`src/rtl/spi_slave_receiver_if.sv`:
```
// spi_slave_receiver_if: bit-event input window and decoded-frame outputs of the SD SPI command receiver.
interface spi_slave_receiver_if;
    logic [7:0]  io_InputBuffer;
    logic        io_BufferChanged;
    logic [7:0]  io_DataBlockSize;
    logic [5:0]  io_Command;
    logic [31:0] io_CommandArgument;
    logic        io_CommandReadFinished;
    logic        io_ArgumentReadFinished;
    logic        io_ReadSuccess;
    logic [2:0]  io____state;
    modport master (
        output io_InputBuffer, io_BufferChanged, io_DataBlockSize,
        input  io_Command, io_CommandArgument, io_CommandReadFinished,
               io_ArgumentReadFinished, io_ReadSuccess, io____state
    );
    modport slave (
        input  io_InputBuffer, io_BufferChanged, io_DataBlockSize,
        output io_Command, io_CommandArgument, io_CommandReadFinished,
               io_ArgumentReadFinished, io_ReadSuccess, io____state
    );
endinterface

```
`src/rtl/spi_slave_receiver.sv`:
```
// spi_slave_receiver: decodes 48-bit SD SPI command frames (start, cmd, arg, CRC7, end) one bit event at a time.
module spi_slave_receiver (
    input logic                  clock,
    input logic                  reset,
    spi_slave_receiver_if.slave  bus
);
    typedef enum logic [2:0] {
        S_IDLE = 3'd0,
        S_CMD  = 3'd1,
        S_ARG  = 3'd2,
        S_CRC  = 3'd3,
        S_END  = 3'd4
    } state_e;

    state_e      state_q, state_d;
    logic [5:0]  cnt_q, cnt_d;
    logic [5:0]  cmd_q, cmd_d;
    logic [31:0] arg_q, arg_d;
    logic [6:0]  crc_q, crc_d;
    logic [6:0]  rx_crc_q, rx_crc_d;
    logic [7:0]  blk_q, blk_d;
    logic        cmd_done_q, cmd_done_d;
    logic        arg_done_q, arg_done_d;
    logic        ok_q, ok_d;

    logic ev, b, start;
    assign ev    = bus.io_BufferChanged;
    assign b     = bus.io_InputBuffer[0];
    assign start = bus.io_InputBuffer[1:0] == 2'b01;

    // Older window bits and the latched block size belong to the later data phase.
    logic unused_bits;
    assign unused_bits = ^{bus.io_InputBuffer[7:2], blk_q};

    function automatic logic [6:0] crc7_step(input logic [6:0] c, input logic d);
        return {c[5:0], 1'b0} ^ ((c[6] ^ d) ? 7'h09 : 7'h00);
    endfunction

    always_ff @(posedge clock) begin
        if (reset) begin
            state_q    <= S_IDLE;
            cnt_q      <= '0;
            cmd_q      <= '0;
            arg_q      <= '0;
            crc_q      <= '0;
            rx_crc_q   <= '0;
            blk_q      <= '0;
            cmd_done_q <= 1'b0;
            arg_done_q <= 1'b0;
            ok_q       <= 1'b0;
        end else begin
            state_q    <= state_d;
            cnt_q      <= cnt_d;
            cmd_q      <= cmd_d;
            arg_q      <= arg_d;
            crc_q      <= crc_d;
            rx_crc_q   <= rx_crc_d;
            blk_q      <= blk_d;
            cmd_done_q <= cmd_done_d;
            arg_done_q <= arg_done_d;
            ok_q       <= ok_d;
        end
    end

    always_comb begin
        state_d = state_q;
        if (ev) begin
            case (state_q)
                S_IDLE:  state_d = start ? S_CMD : S_IDLE;
                S_CMD:   state_d = (cnt_q == 6'd5)  ? S_ARG : S_CMD;
                S_ARG:   state_d = (cnt_q == 6'd31) ? S_CRC : S_ARG;
                S_CRC:   state_d = (cnt_q == 6'd6)  ? S_END : S_CRC;
                default: state_d = S_IDLE;
            endcase
        end
    end

    always_comb begin
        cnt_d      = cnt_q;
        cmd_d      = cmd_q;
        arg_d      = arg_q;
        crc_d      = crc_q;
        rx_crc_d   = rx_crc_q;
        blk_d      = blk_q;
        cmd_done_d = cmd_done_q;
        arg_done_d = arg_done_q;
        ok_d       = ok_q;
        if (ev) begin
            case (state_q)
                S_IDLE: if (start) begin
                    cnt_d      = '0;
                    cmd_done_d = 1'b0;
                    arg_done_d = 1'b0;
                    ok_d       = 1'b0;
                    crc_d      = crc7_step(crc7_step(7'd0, 1'b0), 1'b1);
                    blk_d      = bus.io_DataBlockSize;
                end
                S_CMD: begin
                    cmd_d      = {cmd_q[4:0], b};
                    crc_d      = crc7_step(crc_q, b);
                    cnt_d      = (cnt_q == 6'd5) ? 6'd0 : cnt_q + 6'd1;
                    cmd_done_d = cmd_done_q | (cnt_q == 6'd5);
                end
                S_ARG: begin
                    arg_d      = {arg_q[30:0], b};
                    crc_d      = crc7_step(crc_q, b);
                    cnt_d      = (cnt_q == 6'd31) ? 6'd0 : cnt_q + 6'd1;
                    arg_done_d = arg_done_q | (cnt_q == 6'd31);
                end
                S_CRC: begin
                    rx_crc_d = {rx_crc_q[5:0], b};
                    cnt_d    = (cnt_q == 6'd6) ? 6'd0 : cnt_q + 6'd1;
                end
                S_END:   ok_d = b && (rx_crc_q == crc_q);
                default: ;
            endcase
        end
    end

    assign bus.io_Command              = cmd_q;
    assign bus.io_CommandArgument      = arg_q;
    assign bus.io_CommandReadFinished  = cmd_done_q;
    assign bus.io_ArgumentReadFinished = arg_done_q;
    assign bus.io_ReadSuccess          = ok_q;
    assign bus.io____state             = state_q;
endmodule

```
`src/flat_wrapper.sv`:
```
// flat-port wrapper written by rule: the top's interface ports become plain ports
module spi_slave_receiver_flat 
  (clock, reset, bus_io_InputBuffer, bus_io_BufferChanged, bus_io_DataBlockSize, bus_io_Command, bus_io_CommandArgument, bus_io_CommandReadFinished, bus_io_ArgumentReadFinished, bus_io_ReadSuccess, bus_io____state);
  spi_slave_receiver_if bus_i ();
  input logic clock;
  input logic reset;
  input wire logic [$bits(bus_i.io_InputBuffer)-1:0] bus_io_InputBuffer;
  input wire logic [$bits(bus_i.io_BufferChanged)-1:0] bus_io_BufferChanged;
  input wire logic [$bits(bus_i.io_DataBlockSize)-1:0] bus_io_DataBlockSize;
  output wire logic [$bits(bus_i.io_Command)-1:0] bus_io_Command;
  output wire logic [$bits(bus_i.io_CommandArgument)-1:0] bus_io_CommandArgument;
  output wire logic [$bits(bus_i.io_CommandReadFinished)-1:0] bus_io_CommandReadFinished;
  output wire logic [$bits(bus_i.io_ArgumentReadFinished)-1:0] bus_io_ArgumentReadFinished;
  output wire logic [$bits(bus_i.io_ReadSuccess)-1:0] bus_io_ReadSuccess;
  output wire logic [$bits(bus_i.io____state)-1:0] bus_io____state;
  assign bus_i.io_InputBuffer = bus_io_InputBuffer;
  assign bus_i.io_BufferChanged = bus_io_BufferChanged;
  assign bus_i.io_DataBlockSize = bus_io_DataBlockSize;
  assign bus_io_Command = bus_i.io_Command;
  assign bus_io_CommandArgument = bus_i.io_CommandArgument;
  assign bus_io_CommandReadFinished = bus_i.io_CommandReadFinished;
  assign bus_io_ArgumentReadFinished = bus_i.io_ArgumentReadFinished;
  assign bus_io_ReadSuccess = bus_i.io_ReadSuccess;
  assign bus_io____state = bus_i.io____state;
  spi_slave_receiver u_core (.clock(clock), .reset(reset), .bus(bus_i));
endmodule
```
`config.mk`:
```
export PLATFORM = asap7
export DESIGN_NAME = spi_slave_receiver_flat
export DESIGN_NICKNAME = d
export VERILOG_FILES = /design/src/rtl/spi_slave_receiver_if.sv /design/src/rtl/spi_slave_receiver.sv /design/src/flat_wrapper.sv
export SDC_FILE = /design/constraint.sdc
export NUM_CORES = 1
export LEC_CHECK = 0
export BUFFER_PORTS_ARGS = -buffer_cell BUFx2_ASAP7_75t_R
export CORE_MARGIN = 1.2
export CORE_UTILIZATION = 35
export CORNER = TC
export CTS_CLUSTER_SIZE = 28
export DETAILED_ROUTE_END_ITERATION = 16
export HOLD_SLACK_MARGIN = 12.0
export SETUP_SLACK_MARGIN = 5.0
export SLEW_MARGIN = 20
export SYNTH_ARGS = -nofsm -noshare
export SYNTH_HDL_FRONTEND = slang
export SYNTH_SLANG_ARGS = --single-unit
export TNS_END_PERCENT = 20
```
`constraint.sdc`:
```
# times in ps, capacitances in fF
create_clock -name clock -period 245 [get_ports clock]
set_input_delay 24.5 -clock clock [delete_from_list [all_inputs] [get_ports clock]]
set_output_delay 24.5 -clock clock [all_outputs]
set_load 2 [all_outputs]
```
# Word-level counts from Yosys, hierarchy flattened
# Cells that the tools add are included.
[totals]
out_inout_bits = 44
wordCells = 57
inputBits = 19
register_bits = 64
[op_classes]
muxes = 17
reduce_logical = 16
bitwise = 4
n_eq_ne = 10
n_addsub = 1
[ops]
columns = ["cell", "n"]
rows = [
  ["2-to-1 mux 6 bit", 4],
  ["one-hot mux 6 bit (4 select lines)", 1],
  ["AND reduction 3 bit", 5],
  ["one-hot mux 7 bit (2 select lines)", 1],
  ["== test 6 x 3 -> 1 bit, second input constant", 2],
  ["one-hot mux 3 bit (4 select lines)", 1],
  ["nonzero test 2 bit", 4],
  ["== test 7 bit", 1],
  ["2-to-1 mux 7 bit", 1],
  ["XOR 7 bit", 1],
  ["adder 6 x 1 -> 6 bit, second input constant", 1],
  ["== test 3 x 2 -> 1 bit, second input constant", 2],
  ["== test 6 x 5 -> 1 bit, second input constant", 1],
  ["one-hot mux 1 bit (2 select lines)", 3],
  ["AND reduction 2 bit", 3],
  ["2-to-1 mux 4 bit", 1],
  ["nonzero test 4 bit", 1],
  ["== test 3 x 1 -> 1 bit, second input constant", 1],
  ["== test 3 bit, second input constant", 1],
  ["logical NOT 3 bit", 1],
  ["2-to-1 mux 1 bit", 3],
  ["2-to-1 mux 3 bit", 1],
  ["== test 2 x 1 -> 1 bit, second input constant", 1],
  ["2-to-1 mux 2 bit", 1],
  ["other kinds (5)", 6],
]

# Depth between registers and ports, before layout
# Gate-level depths: netlist of run 1.
[depth]
word_depth = 4
depth_mapped = 6
mapped_depth_nobuf = 5

# Worst setup path before layout of run 1
# Ideal clock, no wire load.
[synth_timing]
kind = "register -> register"
startpoint = "register u_core.cnt_q[0]"
endpoint = "register u_core.state_q[1] (netlist: u_core.bus.io____state[1])"
setup_time_ps = 6.8
path_slack_ps = -5.7
synth_period_minus_slack_ps = 250.7
arrival_ps = 244.0
required_time_ps = 238.2
stages_incl_launch_ff = 6
n_path_buf = 0
cell_sequence = "DFFHQNx1 INVx2 OR5x1 OA211x2 OR3x1 OA211x2"
[synth_between]
elab_chain_len = 3
elab_cells_between_ends = 5
classes_between = "2 x eq/ne; 3 x mux"
[synth_lines]
columns = ["element", "line_no", "rtl"]
rows = [
  ["from (decl)", "spi_slave_receiver.sv:16", "logic [5:0] cnt_q, cnt_d;"],
  ["from (signal assigned)", "spi_slave_receiver.sv:53", "cnt_q <= cnt_d;"],
  ["== test 6 x 3 -> 1 bit (on tied branches)", "spi_slave_receiver.sv:72, spi_slave_receiver.sv:70", ""],
  ["2-to-1 mux 3 bit or 2-to-1 mux 2 bit (tied branches)", "spi_slave_receiver.sv:72, spi_slave_receiver.sv:70", ""],
  ["one-hot mux 3 bit (4 select lines) (*)", "spi_slave_receiver.sv:68", "case (state_q)"],
  ["to (signal assigned)", "spi_slave_receiver.sv:52", "state_q <= state_d;"],
  ["to (decl)", "spi_slave_receiver.sv:15", "state_e state_q, state_d;"],
]
# Every way passes the cells marked *; elsewhere a longest branch is shown, timed or not.
# A chain may end at the register's enable or synchronous reset.

# Worst setup path after layout of run 1
# Same ends and word-level chain as after synthesis.

==> flow_metrics.py, run 1 <==
metrics = {
    "worst_hold_path": {
        "hp-class": "in -> reg",
    },
    "die": {
        "initial_core_util_pct": 36.4,
        "fp.coreArea_um2": 120,
        "die_w_um": 13.5,
        "row_count": 40,
        "dieArea_um2": 184,
        "die_h_um": 13.5,
        "io-pin-count": 63,
    },
    "setup_path": {
        "critPathArrivalTime_ps": 301,
        "path_common_cell": "OA211x2",
        "cp-end-kind": "register",
        "crit_slowest_cell": "DFFHQNx1",
        "cp_max_fo": 6,
        "path_class": "reg -> reg",
        "critPathRequiredTime_ps": 303,
        "crit_chain": "INVx2 > OR5x1 > OA211x2 > OR3x1 > OA211x2",
        "start_kind": "register",
        "max_stage_delay_ps": 69,
    },
    "clock_tree": {
        "clock_path_buffers": 2,
        "cts_tree": "done",
        "cts.sinks": 64,
        "path_clk_slew_ps": 24,
        "numCtsBuffers": 9,
        "clock_latency_ps": 63,
        "cts_root_buffer": "BUFx4",
        "h-tree-depth": 3,
    },
    "synth": {
        "yosysUniqueCellTypes": 26,
        "synth_area_per_cell_um2": 0.126,
        "synthCells": 345,
        "ys.flop_type": "DFFHQNx1",
        "yosysTopAreaCellShare_pct": 42.9,
        "synth_most_common_cell": "DFFHQNx1",
        "async_reset_ff_share_pct": 0,
        "syn_area_um2": 43.5,
        "synth_top_cell_by_area": "DFFHQNx1",
        "ys_seq_elements": 64,
        "synth_area_leaders": "DFFHQNx1 (43%), OA211x2 (14%), NAND2x1 (9.2%)",
        "synthTopCellsByCount": "DFFHQNx1 (64), INVx1 (59), OA211x2 (53)",
        "synthesis.nets": 364,
        "ys_seq_area_share_pct": 42.9,
        "yosysWarnings": 1,
    },
    "placed_design": {
        "port_buffers": 48,
        "hpwl_um": 587,
        "place_ws_ps": 3.49,
        "placed_cells": 486,
        "place_congestion": 0.515,
    },
    "power": {
        "comb_power_share_pct": 12.2,
        "power_density_nw_per_um2": 13700,
        "p_leak_nw": 57.3,
        "p_sw_w": 0.000178,
        "vdd.ir_drop.worst_v": 0.00733,
        "switching_share_pct": 23.9,
        "p_clk_share_pct": 43.2,
        "power.share.sequential_pct": 44.6,
        "intPower_w": 0.000566,
    },
    "sta": {
        "setup_viol": 0,
        "worstMarginPinSlew_ps": 86.5,
        "slew_headroom_pct": 73.0,
        "fin_hold_ws_ps": 13.4,
        "slew_viol_final": 0,
        "hold_viol": 0,
        "clock.fmax_mhz": 4130,
        "period_minus_slack_ps": 242,
        "fin_crit_sh_pct": 98.9,
        "rsz0062_at_grt": "true",
        "fin_worst_skew_ps": 5.25,
        "timing.final.ws_setup_ps": 2.72,
    },
    "finish": {
        "final-instance-count-excl-fill": 509,
        "antenna_cells": 0,
        "layout.nets": 443,
        "drive_gt1_share_pct": 47.1,
        "area_growth_pct": 25.0,
    },
    "global_routing": {
        "grt_pass1_wl_um": 1320,
        "grt_overflow": 0,
        "grt_max_degree": 48,
        "grt_pass1_vias": 2939,
        "grt.total_usage_pct": 5.48,
    },
    "run_status": {
        "status": "complete, no violations",
    },
    "detailed_routing": {
        "ant_nets": 0,
        "firstDrtPassIters": 2,
        "drt_iter0_markers": 102,
        "wl_um": 816,
        "drc": 0,
        "routed_via_density": 6.11,
        "wl_per_cell_um": 1.60,
        "vias": 3111,
    },
    "flow_run": {
        "cap_violations": 0,
    },
}
## metal layers
metal	track usage, %	up-vias	wire length [um]
M7	0	-	0
M6	0	0	0
M5	1.96	0	27
M4	2.12	35	63
M3	10.2	124	368
M2	12.6	1645	356
M1	-	1307	-
## repair_timing
action	in CTS	in global routing
setup endpoints to repair	5	29
endpoints found under the hold margin	12	0
hold buffers	3	0
setup buffers	2	1
gates cloned	0	1
resized for setup	1	11
## flip-flops by register name, summed over array words and instances (netlist names)
name                                flops
u_core.bus.io____state                  3
u_core.bus.io_ReadSuccess               1
u_core.bus.io_CommandReadFinished       1
u_core.bus.io_ArgumentReadFinished      1
u_core.crc_q                            7
u_core.cnt_q                            6
u_core.bus.io_Command                   6
u_core.rx_crc_q                         7
u_core.bus.io_CommandArgument          32
## logic make-up after synthesis
family                 after synthesis  synth area share [%]
XOR/XNOR                             9                  3.32
AND/OR/NAND/NOR                    111                  23.1
buffers and inverters               81                  9.85
AO/OA/AOI/OAI                       80                  20.9
flip-flops                          64                  42.9
## worst paths after layout
| path | cells after the start | startpoint | to | slack, ps |
|---|---|---|---|---|
| worst max register to register | 5 | u_core.cnt_q[0] | u_core.bus.io____state[1] | 3 |
| worst min register to register | 2 | u_core.bus.io_ArgumentReadFinished | u_core.bus.io_ArgumentReadFinished | 67 |
| worst max-delay path | 5 | u_core.cnt_q[0] | u_core.bus.io____state[1] | 3 |
| worst min-delay path | 4 | reset | u_core.cnt_q[3] | 13 |
## cell usage in the layout (no fill, tap or decap), types with 2 or more instances in the layout
| master | instances |
|---|---|
| XNOR2x2 | 2 |
| XOR2x2 | 7 |
| NAND2x1 | 46 |
| INVx2 | 3 |
| BUFx6f | 6 |
| INVx5 | 2 |
| OR4x1 | 3 |
| INVx1 | 58 |
| OA21x2 | 11 |
| OR3x1 | 17 |
| BUFx4 | 9 |
| AO21x1 | 4 |
| AND5x1 | 2 |
| BUFx2 | 51 |
| OR5x1 | 4 |
| OA211x2 | 53 |
| NOR2x1 | 7 |
| BUFx24 | 3 |
| AND3x1 | 10 |
| AND2x2 | 13 |
| DFFHQNx1 | 63 |
| AOI21x1 | 8 |
| BUFx3 | 31 |
| OR2x2 | 6 |
## cell type report
type | instances | area (um^2)
timing repair buffer | 88 | 7.49
tap | 80 | 2.33
sequential | 64 | 18.7
inverter | 61 | 2.71
clock buffer | 13 | 2.30
multi-input combinational | 200 | 20.6
clock inverter | 3 | 0.277
fill | 628 | 65.2
## power by group through the flow
stage | Combinational (W) | Clock (W) | Sequential (W)
2_1_floorplan | 0.0000636 | 0 | 0.000344
3_3_place_gp | 0.0000878 | 0 | 0.000345
3_5_place_dp | 0.0000881 | 0 | 0.000345
4_1_cts | 0.0000894 | 0.000326 | 0.000332
5_1_grt | 0.0000956 | 0.000335 | 0.000333
6_report | 0.0000908 | 0.000322 | 0.000332
## stage by stage
step | total power [W] | TNS (ps) | instance area, um^2 | utilization (%)
6_report | 0.000744 | 0 | 54.4 | 45.5
5_1_grt | 0.000763 | -3.57 | 54.4 | 45.5
4_1_cts | 0.000747 | 0 | 53.9 | 45.1
3_5_place_dp | 0.000433 | 0 | 50.9 | 42.6
3_3_place_gp | 0.000433 | 0 | 50.9 | 42.6
2_1_floorplan | 0.000408 | -0.668 | 43.5 | -
## worst max-delay path, delay by kind of cell (launching register included)
kind            cells  cell delay, ps
compound gates      2              77
buf+inv             1              14
flops               1              69
simple gates        2              77
No activity file was read; power rests on OpenSTA's default activity.
==> run 2, diff against run 1 <==
--- a/config.mk
+++ b/config.mk
@@ -5,6 +5,7 @@
 export SDC_FILE = /design/constraint.sdc
 export NUM_CORES = 1
 export LEC_CHECK = 0
+export ABC_AREA = 1
 export BUFFER_PORTS_ARGS = -buffer_cell BUFx2_ASAP7_75t_R
 export CORE_MARGIN = 1.2
 export CORE_UTILIZATION = 35
==> flow_metrics.py, run 2 <==
metrics = {
    "placed_design": {
        "hpwl_um": 589,
        "place_congestion": 0.538,
        "placed_cell_area_um2": 52.2,
        "port_buffers": 48,
        "placed_cells": 491,
    },
    "synth": {
        "ys_seq_area_share_pct": 40.4,
        "async_reset_ff_share_pct": 0,
        "synthSimpleGateAreaFrac_pct": 23.9,
        "synth_area_per_cell_um2": 0.128,
        "synthTopCellsByCount": "INVx1 (65), DFFHQNx1 (64), NAND2x1 (63)",
        "yosysWarnings": 1,
        "synth_xor_area_share_pct": 1.39,
        "synth_compound_area_share_pct": 22.9,
        "synth_comb_area_leader": "simple AND/OR/NAND/NOR gates",
        "synthesis.nets": 379,
        "synth_adder_area_share_pct": 0,
        "synth_area_leaders": "DFFHQNx1 (40%), NAND2x1 (12%), OA211x2 (12%)",
        "yosysUniqueCellTypes": 32,
        "synth_most_common_cell": "INVx1",
        "synthCells": 360,
        "ys.flop_type": "DFFHQNx1",
        "synth_top_cell_by_area": "DFFHQNx1",
        "ys_seq_elements": 64,
        "yosysTopAreaCellShare_pct": 40.4,
        "syn_area_um2": 46.1,
    },
    "sta": {
        "setup_viol": 0,
        "setup_tns_ps": 0,
        "hold_viol": 0,
        "rsz0062_at_grt": "true",
        "worstMarginPinSlew_ps": 84.6,
        "fin_hold_ws_ps": 18.1,
        "slew_headroom_pct": 73.6,
        "fin_crit_sh_pct": 99.2,
        "period_minus_slack_ps": 243,
        "clock.fmax_mhz": 4110,
        "fin_worst_skew_ps": 4.24,
        "slew_viol_final": 0,
    },
    "clock_tree": {
        "path_clk_slew_ps": 23,
        "cts_tree": "done",
        "clock_latency_ps": 63,
        "h-tree-depth": 3,
        "clock_path_buffers": 2,
        "cts_root_buffer": "BUFx4",
        "cts.sinks": 64,
        "numCtsBuffers": 9,
    },
    "setup_path": {
        "path_class": "reg -> reg",
        "start_kind": "register",
        "cp_max_fo": 18,
        "crit_slowest_cell": "DFFHQNx1",
        "cp-end-kind": "register",
        "max_stage_delay_ps": 56,
        "critPathArrivalTime_ps": 301,
        "crit_chain": "BUFx6f > INVx4 > NAND2x1 > NOR2x1 > NAND2x2 > BUFx6f > NAND2x1 > OA211x2",
        "critPathRequiredTime_ps": 302,
    },
    "detailed_routing": {
        "ant_nets": 0,
        "routed_via_density": 6.06,
        "wl_per_cell_um": 1.60,
        "drt_iter0_markers": 63,
        "firstDrtPassIters": 4,
        "wl_um": 827,
        "drc": 0,
        "vias": 3125,
    },
    "die": {
        "dieArea_um2": 193,
        "die_h_um": 13.9,
        "row_count": 41,
        "fp.coreArea_um2": 126,
        "io-pin-count": 63,
        "die_w_um": 13.9,
        "initial_core_util_pct": 36.6,
    },
    "finish": {
        "area_growth_pct": 19.0,
        "drive_gt1_share_pct": 41.0,
        "final-instance-count-excl-fill": 516,
        "layout.nets": 448,
        "largest_reg_flops": 32,
        "area.sequential_um2": 18.7,
        "n_fill_cell": 675,
        "antenna_cells": 0,
        "multi_input_area_um2": 22.3,
        "layout_commonest_cell": "INVx1",
        "design_area_um2": 54.9,
        "most-common-layout-cells": "INVx1 (64), DFFHQNx1 (63), NAND2x1 (62), BUFx2 (52), OA211x2 (46)",
    },
    "run_status": {
        "status": "complete, no violations",
    },
    "global_routing": {
        "grt_pass1_wl_um": 1370,
        "grt.total_usage_pct": 5.48,
        "grt_pass1_vias": 2919,
        "grt_overflow": 0,
        "grt_max_degree": 25,
    },
    "power": {
        "p_leak_nw": 53.4,
        "fin_total_pwr_w": 0.000676,
        "vdd.ir_drop.worst_v": 0.00298,
        "power_density_nw_per_um2": 12300,
    },
    "flow_run": {
        "cap_violations": 0,
    },
    "worst_hold_path": {
        "hp-class": "in -> reg",
    },
}
run 2: changes by cell type in the layout (fill, tap and decap cells not counted), moves of 5 or more:
| cell | change |
|---|---|
| OAI21x1 | +20 |
| OA21x2 | -7 |
| OR2x2 | -5 |
| BUFx3 | -16 |
| OR3x1 | -16 |
| AND3x1 | -6 |
| NAND2x1 | +16 |
| NOR2x2 | +5 |
| NOR2x1 | +11 |
| XOR2x2 | -5 |
| OA211x2 | -7 |
| INVx1 | +6 |
run 2: per-stage QoR:
step                      util, %  setup WS, ps
after floorplan                 -         -9.42
after global placement       41.3         -6.37
after detailed placement     41.3         -7.61
after CTS                    43.4         0.637
after global routing         43.5         -4.77
final                        43.5          1.87
run 2: what timing repair did:
action                     4_1_cts  5_1_grt
cloned                           1        0
setup buffers                    2        2
setup endpoints to repair       41       40
pin swaps                        2        1
hold endpoints to repair         5        0
gates resized for setup          9        1
hold buffers                     4        0
run 2: final timing paths:
| path | from | end | slack [ps] | cells after the start |
|---|---|---|---|---|
| max | u_core.bus.io____state[1] | u_core.bus.io_CommandArgument[7] | 2 | 8 |
| min | bus_io_InputBuffer[0] | u_core.rx_crc_q[0] | 18 | 3 |
| max reg2reg | u_core.bus.io____state[1] | u_core.bus.io_CommandArgument[7] | 2 | 8 |
| min reg2reg | u_core.bus.io_CommandReadFinished | u_core.bus.io_CommandReadFinished | 54 | 1 |
run 2: final cells by class:
| cell class | count | share of cell area, % |
|---|---|---|
| Multi-Input combinational cell | 208 | 40.7 |
| Sequential cell | 64 | 34.0 |
| Timing Repair Buffer | 78 | 12.4 |
| Inverter | 68 | 5.60 |
| Tap cell | 82 | 4.35 |
| Clock buffer | 12 | 2.39 |
| Clock inverter | 4 | 0.584 |
run 2: power breakdown:
group | switching (W) | internal, W
registers | 0.0000111 | 0.000328
clock network | 0.000116 | 0.000102
logic | 0.0000622 | 0.0000566
run 2: layer usage:
| layer | global-route usage, % | part of all wire (%) | wire length, um |
|---|---|---|---|
| M2 | 13.1 | 46 | 382 |
| M3 | 9.73 | 45 | 371 |
| M4 | 2.45 | 5.8 | 48 |
| M5 | 1.73 | 3.0 | 25 |
| M6 | 0 | 0 | 0 |
| M7 | 0 | 0 | 0 |
run 2: cell families (layout without fill, tap and decap cells):
kind of cell / Yosys count / in the layout
simple gates: 114 / 114
compound gates: 90 / 90
buf+inv: 88 / 162
flops: 64 / 64
xor+xnor: 4 / 4
run 2: critical path, delay by kind of cell (launching register included):
| kind | cells | cell delay (ps) |
|---|---|---|
| AOI/OAI and AO/OA | 1 | 36 |
| and+or+nand+nor | 4 | 74 |
| buffers and inverters | 3 | 63 |
| DFF | 1 | 56 |
==> run 3, diff against run 2 <==
--- a/config.mk
+++ b/config.mk
@@ -7,6 +7,7 @@
 export LEC_CHECK = 0
 export ABC_AREA = 1
 export BUFFER_PORTS_ARGS = -buffer_cell BUFx2_ASAP7_75t_R
+export CORE_ASPECT_RATIO = 1.75
 export CORE_MARGIN = 1.2
 export CORE_UTILIZATION = 35
 export CORNER = TC
==> flow_metrics.py, run 3 (synthesized netlist as in run 2, its figures left out) <==
metrics = {
    "sta": {
        "timing.final.ws_setup_ps": 4.17,
        "hold_viol": 0,
        "slew_viol_final": 0,
        "fin_crit_sh_pct": 98.3,
        "slew_headroom_pct": 77.3,
        "period_minus_slack_ps": 241,
        "clock.fmax_mhz": 4150,
        "fin_worst_skew_ps": 3.77,
        "setup_viol": 0,
        "worstMarginPinSlew_ps": 72.7,
        "rsz0062_at_grt": "true",
    },
    "placed_design": {
        "place_congestion": 0.507,
        "hpwl_um": 609,
        "place_ws_ps": -4.05,
        "port_buffers": 48,
        "placed_cells": 518,
    },
    "finish": {
        "antenna_cells": 0,
        "final-instance-count-excl-fill": 549,
        "drive_gt1_share_pct": 42.1,
        "layout.nets": 454,
        "most-common-layout-cells": "INVx1 (63), DFFHQNx1 (63), NAND2x1 (61), BUFx2 (50), OA211x2 (46)",
        "area_growth_pct": 25.4,
        "largest_reg_flops": 32,
        "n_fill_cell": 674,
    },
    "detailed_routing": {
        "firstDrtPassIters": 3,
        "wl_m3_um": 441,
        "wl_m4_um": 54,
        "ant_nets": 0,
        "wl_um": 841,
        "wl_per_cell_um": 1.53,
        "drt_iter0_markers": 16,
        "wl_m2_um": 319,
        "routed_via_density": 5.55,
        "drc": 0,
        "vias": 3047,
    },
    "power": {
        "p_sw_w": 0.000199,
        "intPower_w": 0.000583,
        "comb_power_share_pct": 15.8,
        "switching_share_pct": 25.5,
        "vdd.ir_drop.worst_v": 0.00379,
        "power_density_nw_per_um2": 13500,
        "p_clk_share_pct": 40.8,
        "p_leak_nw": 58.0,
        "power.share.sequential_pct": 43.4,
    },
    "setup_path": {
        "cp_max_fo": 11,
        "path_delay_family": "flip-flops",
        "start_kind": "register",
        "max_stage_delay_ps": 81,
        "path_class": "reg -> reg",
        "critPathRequiredTime_ps": 304,
        "crit_slowest_cell": "DFFHQNx2",
        "cp-end-kind": "register",
        "path_common_cell": "NAND2x2",
        "worst-path-buf-inv": 1,
        "crit_chain": "NAND2x2 > NOR2x2 > NAND2x2 > BUFx24 > NAND2x1 > OA211x2",
        "critPathArrivalTime_ps": 300,
    },
    "global_routing": {
        "grt_overflow": 0,
        "grt_pass1_wl_um": 1400,
        "grt_pass1_vias": 3077,
        "grt_max_degree": 24,
        "grt.total_usage_pct": 5.60,
    },
    "die": {
        "row_count": 55,
        "fp.coreArea_um2": 128,
        "die_w_um": 11.1,
        "die_h_um": 17.6,
        "initial_core_util_pct": 36.2,
        "dieArea_um2": 195,
        "io-pin-count": 63,
    },
    "clock_tree": {
        "clock_latency_ps": 63,
        "path_clk_slew_ps": 23,
        "h-tree-depth": 3,
        "cts_tree": "done",
        "cts_root_buffer": "BUFx4",
        "clock_path_buffers": 2,
        "numCtsBuffers": 9,
        "cts.sinks": 64,
    },
    "worst_hold_path": {
        "hp-class": "in -> reg",
    },
    "flow_run": {
        "cap_violations": 0,
    },
    "run_status": {
        "status": "complete, no violations",
    },
}
[run 3: per-stage QoR]
step / total power (W) / setup TNS, ps / util, % / hold WS, ps / instance area (um^2)
finish: 0.000782 / 0 / 45.4 / 15.5 / 57.9
CTS: 0.000788 / 0 / 44.7 / 12.8 / 57.0
detailed placement: 0.000469 / -7.98 / 41.7 / 51.7 / 53.1
global placement: 0.000468 / -0.732 / 41.7 / 51.3 / 53.1
floorplan: 0.000445 / -28.1 / - / 43.9 / 46.2
global route: 0.000805 / -13.0 / 45.4 / 13.7 / 57.9
[run 3: layer usage]
layer	vias up	share of wire [%]	GRT usage, %
M5	0	3.1	2.40
M4	33	6.4	1.84
M1	1298	-	-
M2	1623	38	11.0
M6	0	0	0
M7	-	0	0
M3	93	52	11.9
[run 3: final cells by class]
type                            instances  area [um^2]  share of cell area, %
Timing Repair Buffer                   84         7.96                   13.8
Tap cell                              110         3.21                   5.54
Clock inverter                          3        0.292                  0.504
Sequential cell                        64         18.7                   32.3
Inverter                               68         3.09                   5.34
Clock buffer                           12         2.23                   3.86
Multi-Input combinational cell        208         22.4                   38.7
[run 3: worst min-delay path: cells and delay by family]
kind            cells  cell delay [ps]
compound gates      1               11
buf+inv             3               58
[run 3: what timing repair did]
item                                    CTS  global route
hold endpoints to repair                  5             0
pin swaps                                 1             8
endpoints found under the setup margin   40            42
resized for setup                         3             7
setup buffers                             6             6
gates cloned                              1             1
hold buffers                              3             0
[run 3: power by group through the flow]
stage / clock [W] / combinational (W) / sequential (W)
6_report: 0.000319 / 0.000124 / 0.000339
5_1_grt: 0.000334 / 0.000131 / 0.000340
4_1_cts: 0.000325 / 0.000123 / 0.000339
3_5_place_dp: 0 / 0.000116 / 0.000353
3_3_place_gp: 0 / 0.000116 / 0.000352
2_1_floorplan: 0 / 0.0000943 / 0.000351
[run 3: worst paths after layout]
kind / start / end / slack [ps] / depth (start not counted)
max: u_core.bus.io____state[2] / u_core.bus.io_CommandArgument[24] / 4 / 6
min: reset / u_core.cnt_q[0] / 16 / 4
max reg2reg: u_core.bus.io____state[2] / u_core.bus.io_CommandArgument[24] / 4 / 6
min reg2reg: u_core.bus.io_CommandReadFinished / u_core.bus.io_CommandReadFinished / 53 / 1
